[config.mk]
export PLATFORM = ihp-sg13g2
export DESIGN_NAME = ctrl_pipe_hazard
export DESIGN_NICKNAME = d
export VERILOG_FILES = /design/src/rtl/ctrl_pipe_hazard.sv
export SDC_FILE = /design/constraint.sdc
export NUM_CORES = 1
export LEC_CHECK = 0
export BUFFER_PORTS_ARGS = -buffer_cell sg13g2_buf_2
export CORE_MARGIN = 18
export CORE_UTILIZATION = 53
export DETAILED_ROUTE_END_ITERATION = 12
export PLACE_DENSITY = 0.85
export SYNTH_ARGS = -nofsm -noshare
export SYNTH_HDL_FRONTEND = slang
export SYNTH_SLANG_ARGS = --single-unit
export TNS_END_PERCENT = 30
[constraint.sdc]
create_clock -name clk -period 1.75 [get_ports clk]
set_input_delay 0.0875 -clock clk [delete_from_list [all_inputs] [get_ports clk]]
set_output_delay 0.0875 -clock clk [all_outputs]
set_load 0.01 [all_outputs]
[src/rtl/ctrl_pipe_hazard.sv]
// ctrl_pipe_hazard: carries main-decoder control bundles through the ID/EX,
// EX/MEM and MEM/WB control registers and generates load-use stall and
// taken-branch flush steering for the 5-stage RV32 core.
//
// Ports:
//   clk, reset              core clock, synchronous active-high reset
//   id_valid, id_ctrl       ID-stage instruction valid and control bundle
//                           {Branch,MemRead,MemtoReg,MemWrite,ALUSrc,RegWrite,ALUOp[1:0]}
//   id_rs1, id_rs2, id_rd   ID-stage register indices
//   ex_zero                 ALU zero flag of the instruction in EX
//   ex_*                    EX-stage control (ALUSrc, ALUOp, rd)
//   mem_*                   MEM-stage control (MemRead, MemWrite, PCSrc)
//   wb_*                    WB-stage control (RegWrite, MemtoReg, rd)
//   PCWrite, IF_ID_Write    PC / IF-ID load enables (low during load-use stall)
//   IF_ID_Flush             IF/ID loads a NOP (taken branch)
//   stall_cnt, flush_cnt    saturating event counters, only with CTRL_PIPE_PERF_EN
//
// Optional feature macro: CTRL_PIPE_PERF_EN (adds CNT_W parameter and counters).

module ctrl_pipe_hazard #(
    parameter int unsigned REG_AW = 5
`ifdef CTRL_PIPE_PERF_EN
    ,
    parameter int unsigned CNT_W  = 16
`endif
) (
    input  logic              clk,
    input  logic              reset,
    input  logic              id_valid,
    input  logic [7:0]        id_ctrl,
    input  logic [REG_AW-1:0] id_rs1,
    input  logic [REG_AW-1:0] id_rs2,
    input  logic [REG_AW-1:0] id_rd,
    input  logic              ex_zero,
    output logic              ex_ALUSrc,
    output logic [1:0]        ex_ALUOp,
    output logic [REG_AW-1:0] ex_rd,
    output logic              mem_MemRead,
    output logic              mem_MemWrite,
    output logic              mem_PCSrc,
    output logic              wb_RegWrite,
    output logic              wb_MemtoReg,
    output logic [REG_AW-1:0] wb_rd,
    output logic              PCWrite,
    output logic              IF_ID_Write,
    output logic              IF_ID_Flush
`ifdef CTRL_PIPE_PERF_EN
    ,
    output logic [CNT_W-1:0]  stall_cnt,
    output logic [CNT_W-1:0]  flush_cnt
`endif
);

    // id_ctrl bit positions
    localparam int unsigned B_BRANCH   = 7;
    localparam int unsigned B_MEMREAD  = 6;
    localparam int unsigned B_MEMTOREG = 5;
    localparam int unsigned B_MEMWRITE = 4;
    localparam int unsigned B_ALUSRC   = 3;
    localparam int unsigned B_REGWRITE = 2;

    // ID/EX
    logic              ie_valid;
    logic [7:0]        ie_ctrl;
    logic [REG_AW-1:0] ie_rd;
    // EX/MEM
    logic              em_valid, em_branch, em_memread, em_memwrite;
    logic              em_memtoreg, em_regwrite, em_zero;
    logic [REG_AW-1:0] em_rd;
    // MEM/WB
    logic              mw_valid, mw_regwrite, mw_memtoreg;
    logic [REG_AW-1:0] mw_rd;

    logic              hazard;
    logic              pcsrc;
    logic [7:0]        id_ctrl_san;
    logic [REG_AW-1:0] id_rd_san;

    // Hazard detection, branch resolution and steering
    always_comb begin
        hazard      = 1'b0;
        pcsrc       = 1'b0;
        PCWrite     = 1'b1;
        IF_ID_Write = 1'b1;
        IF_ID_Flush = 1'b0;

        // rs2 is compared for every format; a spurious stall is harmless
        hazard = ie_valid & ie_ctrl[B_MEMREAD] & (ie_rd != '0) & id_valid &
                 ((ie_rd == id_rs1) | (ie_rd == id_rs2));
        pcsrc  = em_valid & em_branch & em_zero;

        // A flush squashes the stalled instruction, so it overrides the stall
        if (pcsrc) begin
            IF_ID_Flush = 1'b1;
        end else if (hazard) begin
            PCWrite     = 1'b0;
            IF_ID_Write = 1'b0;
        end
    end

    // Decoder don't-cares are zeroed so they never reach the datapath
    always_comb begin
        id_ctrl_san             = id_ctrl;
        id_ctrl_san[B_MEMTOREG] = id_ctrl[B_MEMTOREG] & id_ctrl[B_REGWRITE];
        id_rd_san               = id_ctrl[B_REGWRITE] ? id_rd : '0;
    end

    // Stage registers
    always_ff @(posedge clk) begin
        if (reset) begin
            ie_valid    <= 1'b0;
            ie_ctrl     <= '0;
            ie_rd       <= '0;
            em_valid    <= 1'b0;
            em_branch   <= 1'b0;
            em_memread  <= 1'b0;
            em_memwrite <= 1'b0;
            em_memtoreg <= 1'b0;
            em_regwrite <= 1'b0;
            em_zero     <= 1'b0;
            em_rd       <= '0;
            mw_valid    <= 1'b0;
            mw_regwrite <= 1'b0;
            mw_memtoreg <= 1'b0;
            mw_rd       <= '0;
        end else begin
            if (!id_valid || hazard || pcsrc) begin
                ie_valid <= 1'b0;
                ie_ctrl  <= '0;
                ie_rd    <= '0;
            end else begin
                ie_valid <= 1'b1;
                ie_ctrl  <= id_ctrl_san;
                ie_rd    <= id_rd_san;
            end

            if (pcsrc) begin
                em_valid    <= 1'b0;
                em_branch   <= 1'b0;
                em_memread  <= 1'b0;
                em_memwrite <= 1'b0;
                em_memtoreg <= 1'b0;
                em_regwrite <= 1'b0;
                em_zero     <= 1'b0;
                em_rd       <= '0;
            end else begin
                em_valid    <= ie_valid;
                em_branch   <= ie_ctrl[B_BRANCH];
                em_memread  <= ie_ctrl[B_MEMREAD];
                em_memwrite <= ie_ctrl[B_MEMWRITE];
                em_memtoreg <= ie_ctrl[B_MEMTOREG];
                em_regwrite <= ie_ctrl[B_REGWRITE];
                em_zero     <= ex_zero;
                em_rd       <= ie_rd;
            end

            mw_valid    <= em_valid;
            mw_regwrite <= em_regwrite;
            mw_memtoreg <= em_memtoreg;
            mw_rd       <= em_rd;
        end
    end

    assign ex_ALUSrc    = ie_ctrl[B_ALUSRC];
    assign ex_ALUOp     = ie_ctrl[1:0];
    assign ex_rd        = ie_rd;
    assign mem_MemRead  = em_memread;
    assign mem_MemWrite = em_memwrite;
    assign mem_PCSrc    = pcsrc;
    assign wb_RegWrite  = mw_valid & mw_regwrite;
    assign wb_MemtoReg  = mw_memtoreg;
    assign wb_rd        = mw_rd;

`ifdef CTRL_PIPE_PERF_EN
    // Saturating stall / flush event counters
    always_ff @(posedge clk) begin
        if (reset) begin
            stall_cnt <= '0;
            flush_cnt <= '0;
        end else begin
            if (hazard && !pcsrc && (stall_cnt != '1)) begin
                stall_cnt <= stall_cnt + CNT_W'(1);
            end
            if (pcsrc && (flush_cnt != '1)) begin
                flush_cnt <= flush_cnt + CNT_W'(1);
            end
        end
    end
`else
    // No performance counters in this build
`endif

endmodule

# ---- Word level (Yosys, flattened, before mapping)
# Index checks and enable logic that the tools add are counted.
dict set report classes {
  n_eq_ne 2
  muxes 4
  bitwise 10
  reduce_logical 7
}
# op count
set ops {}
lappend ops {{equality test 5 bit} 2}
lappend ops {{AND 1 bit} 8}
lappend ops {{nonzero test 5 bit} 1}
lappend ops {{two-way mux 1 bit} 4}
lappend ops {{OR reduction 2 bit} 2}
lappend ops {{OR reduction 3 bit} 1}
lappend ops {{logical OR 1 bit} 2}
lappend ops {{zero test 1 bit} 1}
lappend ops {{NOT 1 bit} 1}
lappend ops {{bitwise OR 1 bit} 1}
dict set report totals {
  reg_bits 34
  input_bits 27
  output_inout_bits 21
  elab_cells 38
}

# ---- Depth between registers and ports, before layout
# Gate-level depths: netlist of the first run.
dict set report depth {
  depth_word 7
  depth_mapped 7
  mapped_depth_nobuf 5
}

# ---- Worst setup path before layout of the first run
# No wires, ideal clock.
dict set report synth_path {
  kind {reg-to-output}
  start {register ie_rd[2] (netlist: ex_rd[2])}
  end {output PCWrite}
  arrival_ns 1.010
  required_time_ns 1.662
  path_slack_ns 0.652
  stages_incl_launch_ff 8
  n_path_buf 2
  path_cell_list {dfrbpq_1 xnor2_1 nand3_1 nor3_1 o21ai_1 buf_4 or2_1 buf_1}
}
dict set report synth_via {
  elab_chain_len 6
}
# item line_no
set synth_rtl {}
lappend synth_rtl {{start, declared} 65} ;# logic [REG_AW-1:0] ie_rd;
lappend synth_rtl {{start signal, assigned} 134} ;# ie_rd <= id_rd_san;
lappend synth_rtl {{nonzero test 5 bit} 88} ;# hazard = ie_valid & ie_ctrl[B_MEMREAD] & (ie_rd != '0) & id_valid &
lappend synth_rtl {{AND 1 bit (2 in series)} 88}
lappend synth_rtl {{AND 1 bit *} 88}
lappend synth_rtl {{two-way mux 1 bit * (2 in series)} --}
lappend synth_rtl {{end, declared} 44} ;# output logic PCWrite,
# Mark *: on every way between the ends. The rest lies on a longest branch, timed or not.

# ---- Final worst setup path of the first run
dict set report layout_path {
  start {register ie_rd[2] (netlist: ex_rd[2])}
  end {output IF_ID_Write}
}
dict set report layout_via {
  elab_chain_len 6
}
# item line_no
set layout_rtl {}
lappend layout_rtl {{nonzero test 5 bit} 88}
lappend layout_rtl {{AND 1 bit (2 in series)} 88}
lappend layout_rtl {{AND 1 bit *} 88}
lappend layout_rtl {{two-way mux 1 bit *} 95} ;# end else if (hazard) begin
lappend layout_rtl {{two-way mux 1 bit *} 93} ;# if (pcsrc) begin
lappend layout_rtl {{end, declared} 45} ;# output logic IF_ID_Write,
# Marked as above.

==> results of run 1 <==
-- worst paths after layout --
path	start	to
max	ex_rd[2]$_SDFF_PP0_	IF_ID_Write
min	id_ctrl[1]	ie_ctrl[1]$_SDFF_PP0_
min reg2reg	ie_ctrl[7]$_SDFF_PP0_	em_branch$_SDFF_PP0_
max reg2reg	em_valid$_SDFF_PP0_	ie_ctrl[5]$_SDFF_PP0_
-- cell type report --
| cell class | instances | area (um2) |
|---|---|---|
| flip-flops and latches | 34 | 1666 |
| fillers | 158 | 919.9 |
| repair buffers | 66 | 682.2 |
| multi-input cells | 58 | 653.2 |
| tie cells | 34 | 246.8 |
| clock buffers | 9 | 81.65 |
| clock inverters | 6 | 32.66 |
| inverters | 1 | 5.443 |
-- worst reg2reg max path, stage delays in order (launching register included) --
cell and delay, ps:
dfrbpq_1 190, and3_1 120, nor2_1 250, buf_1 200, nand4_1 150, dlygate4sd3_1 420
nor2b_1 50
-- state kept, by name (all words and copies together) (netlist names) --
signal	cells
em_branch	1
em_memtoreg	1
em_rd	5
ie_valid	1
wb_MemtoReg	1
mw_valid	1
em_regwrite	1
em_zero	1
mem_MemRead	1
wb_rd	5
em_valid	1
mem_MemWrite	1
ex_rd	5
ie_ctrl	8
mw_regwrite	1
-- synthesized netlist by cell type (all sizes together) --
cell    number
nand3        3
xor2         4
dfrbpq      34
nor2b        9
o21ai        1
xnor2        6
nand4        1
and4        11
a21oi        1
tiehi        1
and2        14
inv          1
nor4         1
buf          9
and3         3
nor3         2
or2          1
nor2         1
-- layer usage --
| metal | GRT usage | part of all wire |
|---|---|---|
| Metal5 | 0 | 0 |
| Metal2 | 0.1676 | 0.62 |
| Metal3 | 0.07235 | 0.35 |
| Metal4 | 0.002296 | 0.034 |
-- power groups by stage --
stage	clock, W	sequential [W]	combinational (W)
6_report	0.000281	0.00107	0.0000856
5_1_grt	0.000325	0.00107	0.0000946
4_1_cts	0.000293	0.00107	0.0000783
3_5_place_dp	0	0.00109	0.0000669
3_3_place_gp	0	0.00109	0.0000644
2_1_floorplan	0	0.00109	0.0000348
-- cells in the final DEF (no fill, tap or decap) --
cell type,n
dfrbpq_1,34
nor2_1,1
tiehi,34
and3_1,3
o21ai_1,1
or2_1,1
xnor2_1,6
xor2_1,4
nor2b_1,9
buf_1,6
nand4_1,1
nand3_1,3
dlygate4sd3_1,13
a21oi_1,1
and4_1,11
nor4_1,1
buf_2,56
inv_1,7
nor3_1,2
and2_1,14
-- logic make-up (layout without fill, tap and decap cells) --
kind of cell | after synthesis | in the layout | share of synthesized area
compound gates | 2 | 2 | 0.007530
xor+xnor | 10 | 10 | 0.06024
buf+inv | 10 | 82 | 0.03464
simple gates | 46 | 46 | 0.2033
flops | 34 | 34 | 0.6913
other cells | 1 | 34 | 0.003012
-- stage by stage --
step	cells	instance area (um2)	hold slack (ps)
finish	208	3368	30.18
global placement	180	3041	240.1
floorplan	136	2649	174.0
CTS	204	3302	2.895
detailed placement	180	3041	239.0
global route	208	3368	-0.5350
-- what timing repair did --
item,4_1_cts,5_1_grt
hold endpoints to repair,8,4
hold buffers,9,4
setup buffers,0,0
==> results.md, run 1 <==
* Share of power burned in registers at 0.745
* TritonRoute pass-1 iters at 4
* Final setup vio count at 0
* Worst reg2reg setup slack at approximately 260 ps
* Initial antenna violation count at 0
* NetSw at between 0.0002 and 0.00025 W
* Remaining antenna violation count after routing at 0
* Worst slack at placement at between 400 and 500 ps
* CTS tree: done
* Relative slew slack at 0.8700
* Tap Cells at 0
* Total chip power at 0.001439 W
* Yosys cell types at 20
* Final Cycle Share at 0.8929
* Crit Path Max Fanout at 8
* Metal4 wire length at approximately 140 um
* Largest net degree at the start of global routing at 9
* Ys Warns at 1
* Setup ws final at approximately 190 ps
* Max stage delay on crit path at 250 ps
* RePlAce Congestion at ~0.52
* Avg Synthesized Cell Area at 23.39 um2
* DR WL Metal3 at approximately 1.5 mm
* Clk Latency, worst-skew pair at about 230 ps
* Cts repair resizes at 0
* Antenna diodes at 0
* Routed length on Metal2 at ~2.6 mm
* Gr usage total at 0.05712
* Max-fanout violation count at 0
* Hold Path Class: in -> reg
* Worst hold path depth at 2
* Vias in the first global route at slightly above 900
* Area fraction of the dominant cell type after synthesis at 0.6913
* Sw Ratio at 0.1465
* Crit. End Element: primary output
* Slew Viols, Final at 0
* Crit path DAT at between 1000 and 1500 ps
* Clk pwr share at 0.195
* Total gr overflow at 0
* Floorplan core area at between 0.004 and 0.005 mm2
* Critical-path top delay cell: dfrbpq_1
* Sequential share of the synthesized area at 0.6913
* Sum Neg Setup Slack at 0 ps
* Worst-Margin Slew at 326.1 ps
* PwrDens at between 400 and 500 mW/mm2
* # DRC at 0
* Routed WL at roughly 4.2 mm
* Final Util at 0.7854
* Cell leakage power at slightly above 80 nW
* Max-Cap Viols at 0
* Fin. Hold Viols at 0
* VDD IR max at between 3 and 4 mV
* RSZ-0062 raised after global routing: no
* First-pass GRT wire length at approximately 6.4 mm
* Per-cell routed wire length at between 20 and 25 um
* Via count at about 930
* Area leader, netlist: dfrbpq_1
* Row count at 17
* Inserted Clock Buffers at 9
* Port Buf Inserts at 47
* Worst Skew at ~6.4 ps
* Drt via density at ~4.5
* Reg clk slew, reported paths at around 60 ps
* Area of the mapped netlist at 0.002410 mm2
* H-tree depth at 3
* Clk buf depth at 2
* Top area cells in the synthesized netlist: dfrbpq_1, and4_1, and2_1
* CP required at approximately 1700 ps
* Initial core utilization at 0.5620
* Chip width at about 100 um
* R2R depth at 6
* Relative area change from synthesis to final layout at 39.76%
* CP cell instances: xnor2_1, nand3_1, nor3_1, o21ai_1, buf_1, or2_1, buf_2
* Synthesized instance count at approximately 100
* Clk root buf: buf_2
* Outcome: complete, no violations
* Family with the most delay on the worst path: simple AND/OR/NAND/NOR gates
* DP HPWL at 3.202 mm
* Die Y at approximately 100 um
* Int Power at about 0.0012 W
* Area of the die at between 0.01 and 0.015 mm2
* Critical path buffers and inverters at 2
* I/O pins at between 40 and 50
* Fraction of layout cells with a size suffix above 1 at 0.2692
* Worst Path Class, Setup: reg -> out
* Detailed router's first-iteration violation count at 35
* Peak Freq at between 600 and 700 MHz
* Comb pwr share at 0.059
* Period minus WS final at 1562 ps
* Critical Path Start Type: flop
* Layout net count at 231
* Number of synthesized register bits at 34
* Clock sink count at 34
* Critical Path Stages at 7
Note: power is estimated with default switching activity, not from simulation.
==> run 2, diff against run 1 <==
clock period = 2 ns   (was 1.75 ns; I/O delays follow)
==> run 2 against run 1 <==
- clock skew fell by 0.61 ps
- register-to-register slack improved by 430 ps
- critical path depth rose by 1
- die area did not move
- wire length fell by 1.8%
- critical endpoint is now PCWrite
- non-clock buffer count fell by 6
- critical path type unchanged
- count of clock-buffer cells in the layout did not move
- sequential share of layout area rose by 1.6 points
- utilization fell by 2.5 points
==> results.md, run 2 (synthesis results as in run 1) <==
* Outcome: complete, no violations (unchanged)
* Cell leakage power at 80.98 nW (was 82.87 nW)
* Crit path from: ex_rd[2]$_SDFF_PP0_ (unchanged)
* Fin. Hold Viols at 0 (unchanged)
* Remaining antenna violation count after routing at 0 (unchanged)
* Detailed router's first-iteration violation count at 47 (was 35)
* Clk root buf: buf_2 (unchanged)
* RR Startpoint: ex_rd[4]$_SDFF_PP0_ (was em_valid$_SDFF_PP0_)
* Crit path DAT at 1480 ps (was 1470 ps)
* Relative area change from synthesis to final layout at 35.32% (was 39.76%)
* Largest register FFs at 8 (unchanged)
* Crit Path Max Fanout at 8 (unchanged)
* Row count at 17 (unchanged)
* PwrDens at 381.0 mW/mm2 (was 427.4 mW/mm2)
* Vias in the first global route at 852 (was 933)
* Period minus WS final at 1579 ps
* Share of power burned in registers at 0.756 (was 0.745)
* Die Y at 103.4 um (unchanged)
* Worst hold start: id_rd[1] (was id_ctrl[1])
* # DRC at 0 (unchanged)
* Chip width at 103.4 um (unchanged)
* Worst-Margin Slew at 203.9 ps (was 326.1 ps)
* Final cell count without fillers at 202 (was 208)
* Routed WL at 4.101 mm (was 4.177 mm)
* Fraction of layout cells with a size suffix above 1 at 0.2772 (was 0.2692)
* Final Cycle Share at 0.7896
* Reg clk slew, reported paths at 50 ps (was 60 ps)
* Port Buf Inserts at 47 (unchanged)
* Worst slack at placement at 683.8 ps (was 442.7 ps)
* Crit. End Element: primary output (unchanged)
* NetSw at 0.0001735 W (was 0.0002108 W)
* Layout net count at 225 (was 231)
* Per-cell routed wire length at 20.30 um (was 20.08 um)
* Commonest non-fill, non-tap cell in the layout: buf_2 (unchanged)
* RePlAce Congestion at 0.5218 (was 0.5169)
* Drt via density at 4.396 (was 4.476)
* Slew Viols, Final at 0 (unchanged)
* Clk Latency, worst-skew pair at 220 ps (was 230 ps)
* I/O pins at 48 (unchanged)
* RSZ-0062 raised after global routing: no (unchanged)
* Area of the die at 0.01070 mm2 (unchanged)
* Tap Cells at 0 (unchanged)
* Inserted Clock Buffers at 9 (unchanged)
* Floorplan core area at 0.004287 mm2 (unchanged)
* Final setup vio count at 0 (unchanged)
* Peak Freq at about 630 MHz
* Clock sink count at 34 (unchanged)
* Total gr overflow at 0 (unchanged)
* Clk pwr share at 0.189 (was 0.195)
* CP required at 1900 ps (was 1660 ps)
* Clk buf depth at 2 (unchanged)
* Largest net degree at the start of global routing at 9 (unchanged)
* CTS tree: done (unchanged)
* H-tree depth at 3 (unchanged)
* Hold_ws at 32.72 ps (was 30.18 ps)
* Max-fanout violation count at 0 (unchanged)
* Max-Cap Viols at 0 (unchanged)
* Worst Path Class, Setup: reg -> out (unchanged)
* Worst Skew at 5.776 ps (was 6.388 ps)
* Gr usage total at 0.05428 (was 0.05712)
* TritonRoute pass-1 iters at 4 (unchanged)
* Comb pwr share at 0.055 (was 0.059)
* Setup ws final at 420.8 ps (was 187.5 ps)
* Relative slew slack at 0.9187 (was 0.8700)
* Critical Path Start Type: flop (unchanged)
* Initial antenna violation count at 0 (unchanged)
* Int Power at 0.001069 W (was 0.001228 W)
* Sum Neg Setup Slack at 0 ps (unchanged)
* First-pass GRT wire length at 5.932 mm (was 6.364 mm)
* DP HPWL at 3.208 mm (was 3.202 mm)
* Antenna diodes at 0 (unchanged)
* Top reg by flops: ie_ctrl (unchanged)
* Cts repair resizes at 0 (unchanged)
* Most frequent cells in the layout: buf_2, dfrbpq_1, tiehi (unchanged)
* Initial core utilization at 0.5620 (unchanged)
* Placed insts at 181 (was 180)
* VDD IR max at 2.059 mV (was 3.255 mV)
* Hold Path Class: in -> reg (unchanged)
* Final Util at 0.7605 (was 0.7854)
* Sw Ratio at 0.1397 (was 0.1465)
* Via count at 888 (was 931)
-- run 2: changes by cell type in the layout (fill, tap and decap cells not counted) --
cell | before | now
buf_1 | 6 | 7
dlygate4sd3_1 | 13 | 6
-- run 2: repair_timing --
| item | 4_1_cts | 5_1_grt |
|---|---|---|
| endpoints found under the hold margin | 0 | 6 |
| hold buffers | 0 | 6 |
| setup buffers | 0 | 0 |
-- run 2: final cells by class --
cell class / instances / area, um2
tie cells: 34 / 246.8
fillers: 193 / 1027
repair buffers: 60 / 575.2
flip-flops and latches: 34 / 1666
inverters: 1 / 5.443
clock inverters: 6 / 32.66
multi-input cells: 58 / 653.2
clock buffers: 9 / 81.65
-- run 2: critical path: stages (launching register included) --
cell	delay (ps)
dfrbpq_1	250
xnor2_1	120
nand3_1	100
nor3_1	130
o21ai_1	140
buf_1	160
buf_1	140
or2_1	130
buf_2	90
-- run 2: worst paths after layout --
path | end | slack, ps | cells past startpoint
min reg2reg | em_memtoreg$_SDFF_PP0_ | 260 | 1
max | PCWrite | 420 | 8
min | ex_rd[1]$_SDFF_PP0_ | 30 | 2
max reg2reg | ie_ctrl[4]$_SDFF_PP0_ | 690 | 6
-- run 2: power by group through the flow --
stage          registers, W  clock network [W]  logic [W]
2_1_floorplan      0.000953                  0  0.0000305
3_3_place_gp       0.000953                  0  0.0000562
3_5_place_dp       0.000953                  0  0.0000590
4_1_cts            0.000939           0.000245  0.0000596
5_1_grt            0.000938           0.000272  0.0000748
6_report           0.000939           0.000235  0.0000679
-- run 2: stage by stage --
stage          instance area [um2]   power, W
2_1_floorplan                 2649  0.0009837
3_3_place_gp                  3048   0.001009
3_5_place_dp                  3048   0.001012
4_1_cts                       3163   0.001244
5_1_grt                       3260   0.001285
6_report                      3260   0.001242
-- run 2: per-layer routing --
metal   routed length [um]  vias up  track usage  share of wire
Metal2                2650      352       0.1589           0.65
Metal4                  54        0            0          0.013
Metal5                   0        -            0              0
Metal1                   -      530            -              -
Metal3                1396        6      0.07066           0.34
==> run 3, diff against run 2 <==
ABC_AREA = 1   (was unset)
CORE_UTILIZATION = 49   (was 53)
PLACE_DENSITY = 0.8   (was 0.85)
clock period = 1.6 ns   (was 2 ns; I/O delays follow)
==> run 3 against run 2 <==
- sequential share of layout area is 1.1 points lower
- flip-flop and latch count stayed put
- design area is 2.2% higher
- final cell count is 5.4% higher
- clock power is 30% higher
- first-iteration DRC count is 55% lower
- combinational power is 46% higher
- count of clock-buffer cells in the layout stayed put
- synthesized cell count is 4.9% higher
- synthesized area is 2.0% lower
- largest cell class unchanged
- highest routed layer is now Metal3
==> results.md, run 3 <==
* Worst Skew at 4.885 ps (was 5.776 ps)
* Per-cell routed wire length at 18.46 um (was 20.30 um)
* Cell leakage power at 109.0 nW (was 80.98 nW)
* Outcome: complete, no violations (unchanged)
* # DRC at 0 (unchanged)
* Cts repair resizes at 0 (unchanged)
* VDD IR max at 2.652 mV (was 2.059 mV)
* Sequential share of the synthesized area at 0.7051 (was 0.6913)
* Avg Synthesized Cell Area at 21.87 um2 (was 23.39 um2)
* Worst-Margin Slew at 237.9 ps (was 203.9 ps)
* RSZ-0062 raised after global routing: no (unchanged)
* Sum Neg Setup Slack at 0 ps (unchanged)
* Most frequent cells in the layout: buf_2, dfrbpq_1, tiehi (unchanged)
* Max-fanout violation count at 0 (unchanged)
* Worst Path Class, Setup: reg -> out (unchanged)
* Gr usage total at 0.05715 (was 0.05428)
* Port Buf Inserts at 47 (unchanged)
* Hold Path Class: in -> reg (unchanged)
* Crit Path Max Fanout at 5 (was 8)
* Fin. Hold Viols at 0 (unchanged)
* Top area cells in the synthesized netlist: dfrbpq_1, nor2b_1, xnor2_1 (was dfrbpq_1, and4_1, and2_1)
* Row count at 18 (was 17)
* Main combinational cell family by area after synthesis: simple AND/OR/NAND/NOR gates (unchanged)
* Critical path buffers and inverters at 1 (was 3)
* Area leader, netlist: dfrbpq_1 (unchanged)
* Synthesized instance count at 108 (was 103)
* Final Cycle Share at 0.7502
* Chip width at 105.4 um (was 103.4 um)
* Slew Viols, Final at 0 (unchanged)
* Initial antenna violation count at 0 (unchanged)
* DP HPWL at 2.973 mm (was 3.208 mm)
* Relative slew slack at 0.9051 (was 0.9187)
* Inserted Clock Buffers at 9 (unchanged)
* Max stage delay on crit path at 250 ps (about the same)
* Largest register FFs at 8 (unchanged)
* Peak Freq at 833.1 MHz
* Antenna diodes at 0 (unchanged)
* Top reg by flops: ie_ctrl (unchanged)
* Tap Cells at 0 (unchanged)
* Placed insts at 185 (was 181)
* Clk Latency, worst-skew pair at 240 ps (was 220 ps)
* Ys flop type: dfrbpq_1 (unchanged)
* Crit path DAT at 1120 ps (was 1480 ps)
* XOR/XNOR Fraction of Synth Area at 0.06144 (was 0.06024)
* H-tree depth at 3 (unchanged)
* Relative area change from synthesis to final layout at 41.09% (was 35.32%)
* Fraction of layout cells with a size suffix above 1 at 0.2958 (was 0.2772)
* Mux share of post-synthesis cell area at 0 (unchanged)
* Max-Cap Viols at 0 (unchanged)
* Top cells by count, synth: dfrbpq_1, nor2b_1, xnor2_1, nand2_1, buf_1 (was dfrbpq_1, and2_1, and4_1, nor2b_1, xnor2_1)
* Footprint of the multi-input gates at 624.2 um2 (was 653.2 um2)
* Area fraction of the dominant cell type after synthesis at 0.7051 (was 0.6913)
* Family with the most delay on the worst path: simple AND/OR/NAND/NOR gates (was buffers and inverters)
* Die Y at 105.4 um (was 103.4 um)
* Via count at 850 (was 888)
* I/O pins at 48 (unchanged)
* Reg clk slew, reported paths at 50 ps (about the same)
* Crit. End Element: primary output (unchanged)
* Commonest non-fill, non-tap cell in the layout: buf_2 (unchanged)
* Most frequent cell after synthesis: dfrbpq_1 (unchanged)
* TritonRoute pass-1 iters at 4 (unchanged)
* Clk root buf: buf_2 (unchanged)
* Period minus WS final at between 1000 and 1500 ps
* Clk buf depth at 2 (unchanged)
* Post-synthesis simple-gate area fraction at 0.1966 (was 0.2033)
* Routed WL at 3.933 mm (was 4.101 mm)
* First-pass GRT wire length at 6.429 mm (was 5.932 mm)
* Most used cell, CP: nand2_2 (was buf_1)
* Yosys cell types at 16 (was 20)
* RePlAce Congestion at 0.5091 (was 0.5218)
* Total area of sequential cells at 0.001666 mm2 (unchanged)
* Clock sink count at 34 (unchanged)
* Initial core utilization at 0.5023 (was 0.5620)
* Drt via density at 3.991 (was 4.396)
* Critical Path Start Type: flop (unchanged)
* Vias in the first global route at 939 (was 852)
* Total gr overflow at 0 (unchanged)
* Number of synthesized register bits at 34 (unchanged)
* Detailed router's first-iteration violation count at 21 (was 47)
* Fillers at 204 (was 193)
* Area of the mapped netlist at 0.002362 mm2 (was 0.002410 mm2)
* Area of the die at 0.01112 mm2 (was 0.01070 mm2)
* Remaining antenna violation count after routing at 0 (unchanged)
* Floorplan core area at 0.004703 mm2 (was 0.004287 mm2)
* PwrDens at 473.2 mW/mm2 (was 381.0 mW/mm2)
* Ys Warns at 1 (unchanged)
* Final cell count without fillers at 213 (was 202)
* CP cell instances: xnor2_1, nand2_1, nor2_1, nand2_2, nand2_2, nand3_1, buf_2 (was xnor2_1, nand3_1, nor3_1, o21ai_1, buf_1, buf_1, or2_1, buf_2)
* Largest net degree at the start of global routing at 9 (unchanged)
* Critical-path top delay cell: dfrbpq_1 (unchanged)
* Post-synthesis compound-gate area fraction at 0.006144 (was 0.007530)
* Final setup vio count at 0 (unchanged)
* CTS tree: done (unchanged)
* Layout net count at 236 (was 225)
* CP required at 1520 ps (was 1900 ps)
==> run 3: cell types whose count changed after synthesis, moves of 6 or more <==
cell and change:
nor2b_1 +23, nand2_1 +6, and4_1 -11, and2_1 -14
==> run 3: path summary, 6_finish.rpt <==
| check | from | depth (start not counted) | slack [ps] | end |
|---|---|---|---|---|
| setup / recovery | ex_rd[3]$_SDFF_PP0_ | 7 | 400 | IF_ID_Write |
| hold / removal | id_ctrl[2] | 3 | 90 | ex_rd[4]$_SDFF_PP0_ |
| setup reg to reg | ex_rd[3]$_SDFF_PP0_ | 8 | 540 | ie_ctrl[5]$_SDFF_PP0_ |
| hold reg to reg | ie_ctrl[2]$_SDFF_PP0_ | 1 | 260 | em_regwrite$_SDFF_PP0_ |
==> run 3: where the power goes <==
group	internal, W	switching (W)	total [W]
clock network	0.000121	0.000183	0.000305
registers	0.00117	0.00000591	0.00117
logic	0.0000599	0.0000388	0.0000988
==> run 3: through the flow <==
step | setup WS (ps) | util | area (um2) | hold WS, ps | power (W)
global placement | 644.1 | 0.6393 | 3006 | 233.0 | 0.001266
finish | 399.6 | 0.7087 | 3333 | 90.80 | 0.001577
detailed placement | 547.9 | 0.6393 | 3006 | 234.4 | 0.001269
global route | 258.1 | 0.7087 | 3333 | 79.49 | 0.001642
CTS | 382.1 | 0.7087 | 3333 | 80.64 | 0.001588
floorplan | 706.1 | - | 2602 | 132.8 | 0.001233
==> run 3: logic make-up (layout without fill, tap and decap cells) <==
group / after synthesis / after routing
compound gates: 1 / 1
xor+xnor: 10 / 10
buf+inv: 10 / 82
flops: 34 / 34
other cells: 1 / 34
simple gates: 52 / 52
==> run 3: routing by layer <==
layer   vias to the layer above  GRT usage  wire, um
Metal1                      525          -         -
Metal2                      325     0.1693      2552
Metal3                        0    0.07216      1381
Metal4                        0          0         0
Metal5                        -          0         0
==> run 3: area by class of cell <==
class	count	area share
clock inverters	6	0.009799
repair buffers	62	0.1960
tie cells	34	0.07403
flip-flops and latches	34	0.4997
inverters	5	0.008710
multi-input cells	63	0.1873
clock buffers	9	0.02450
==> run 3: worst min-delay path, cell delays in order <==
cell     delay [ps]
buf_2            60
nand3_1         110
nor2b_1          50
==> run 3: what timing repair did <==
action | 4_1_cts | 5_1_grt
hold endpoints to repair | 13 | 0
setup buffers | 0 | 0
hold buffers | 13 | 0
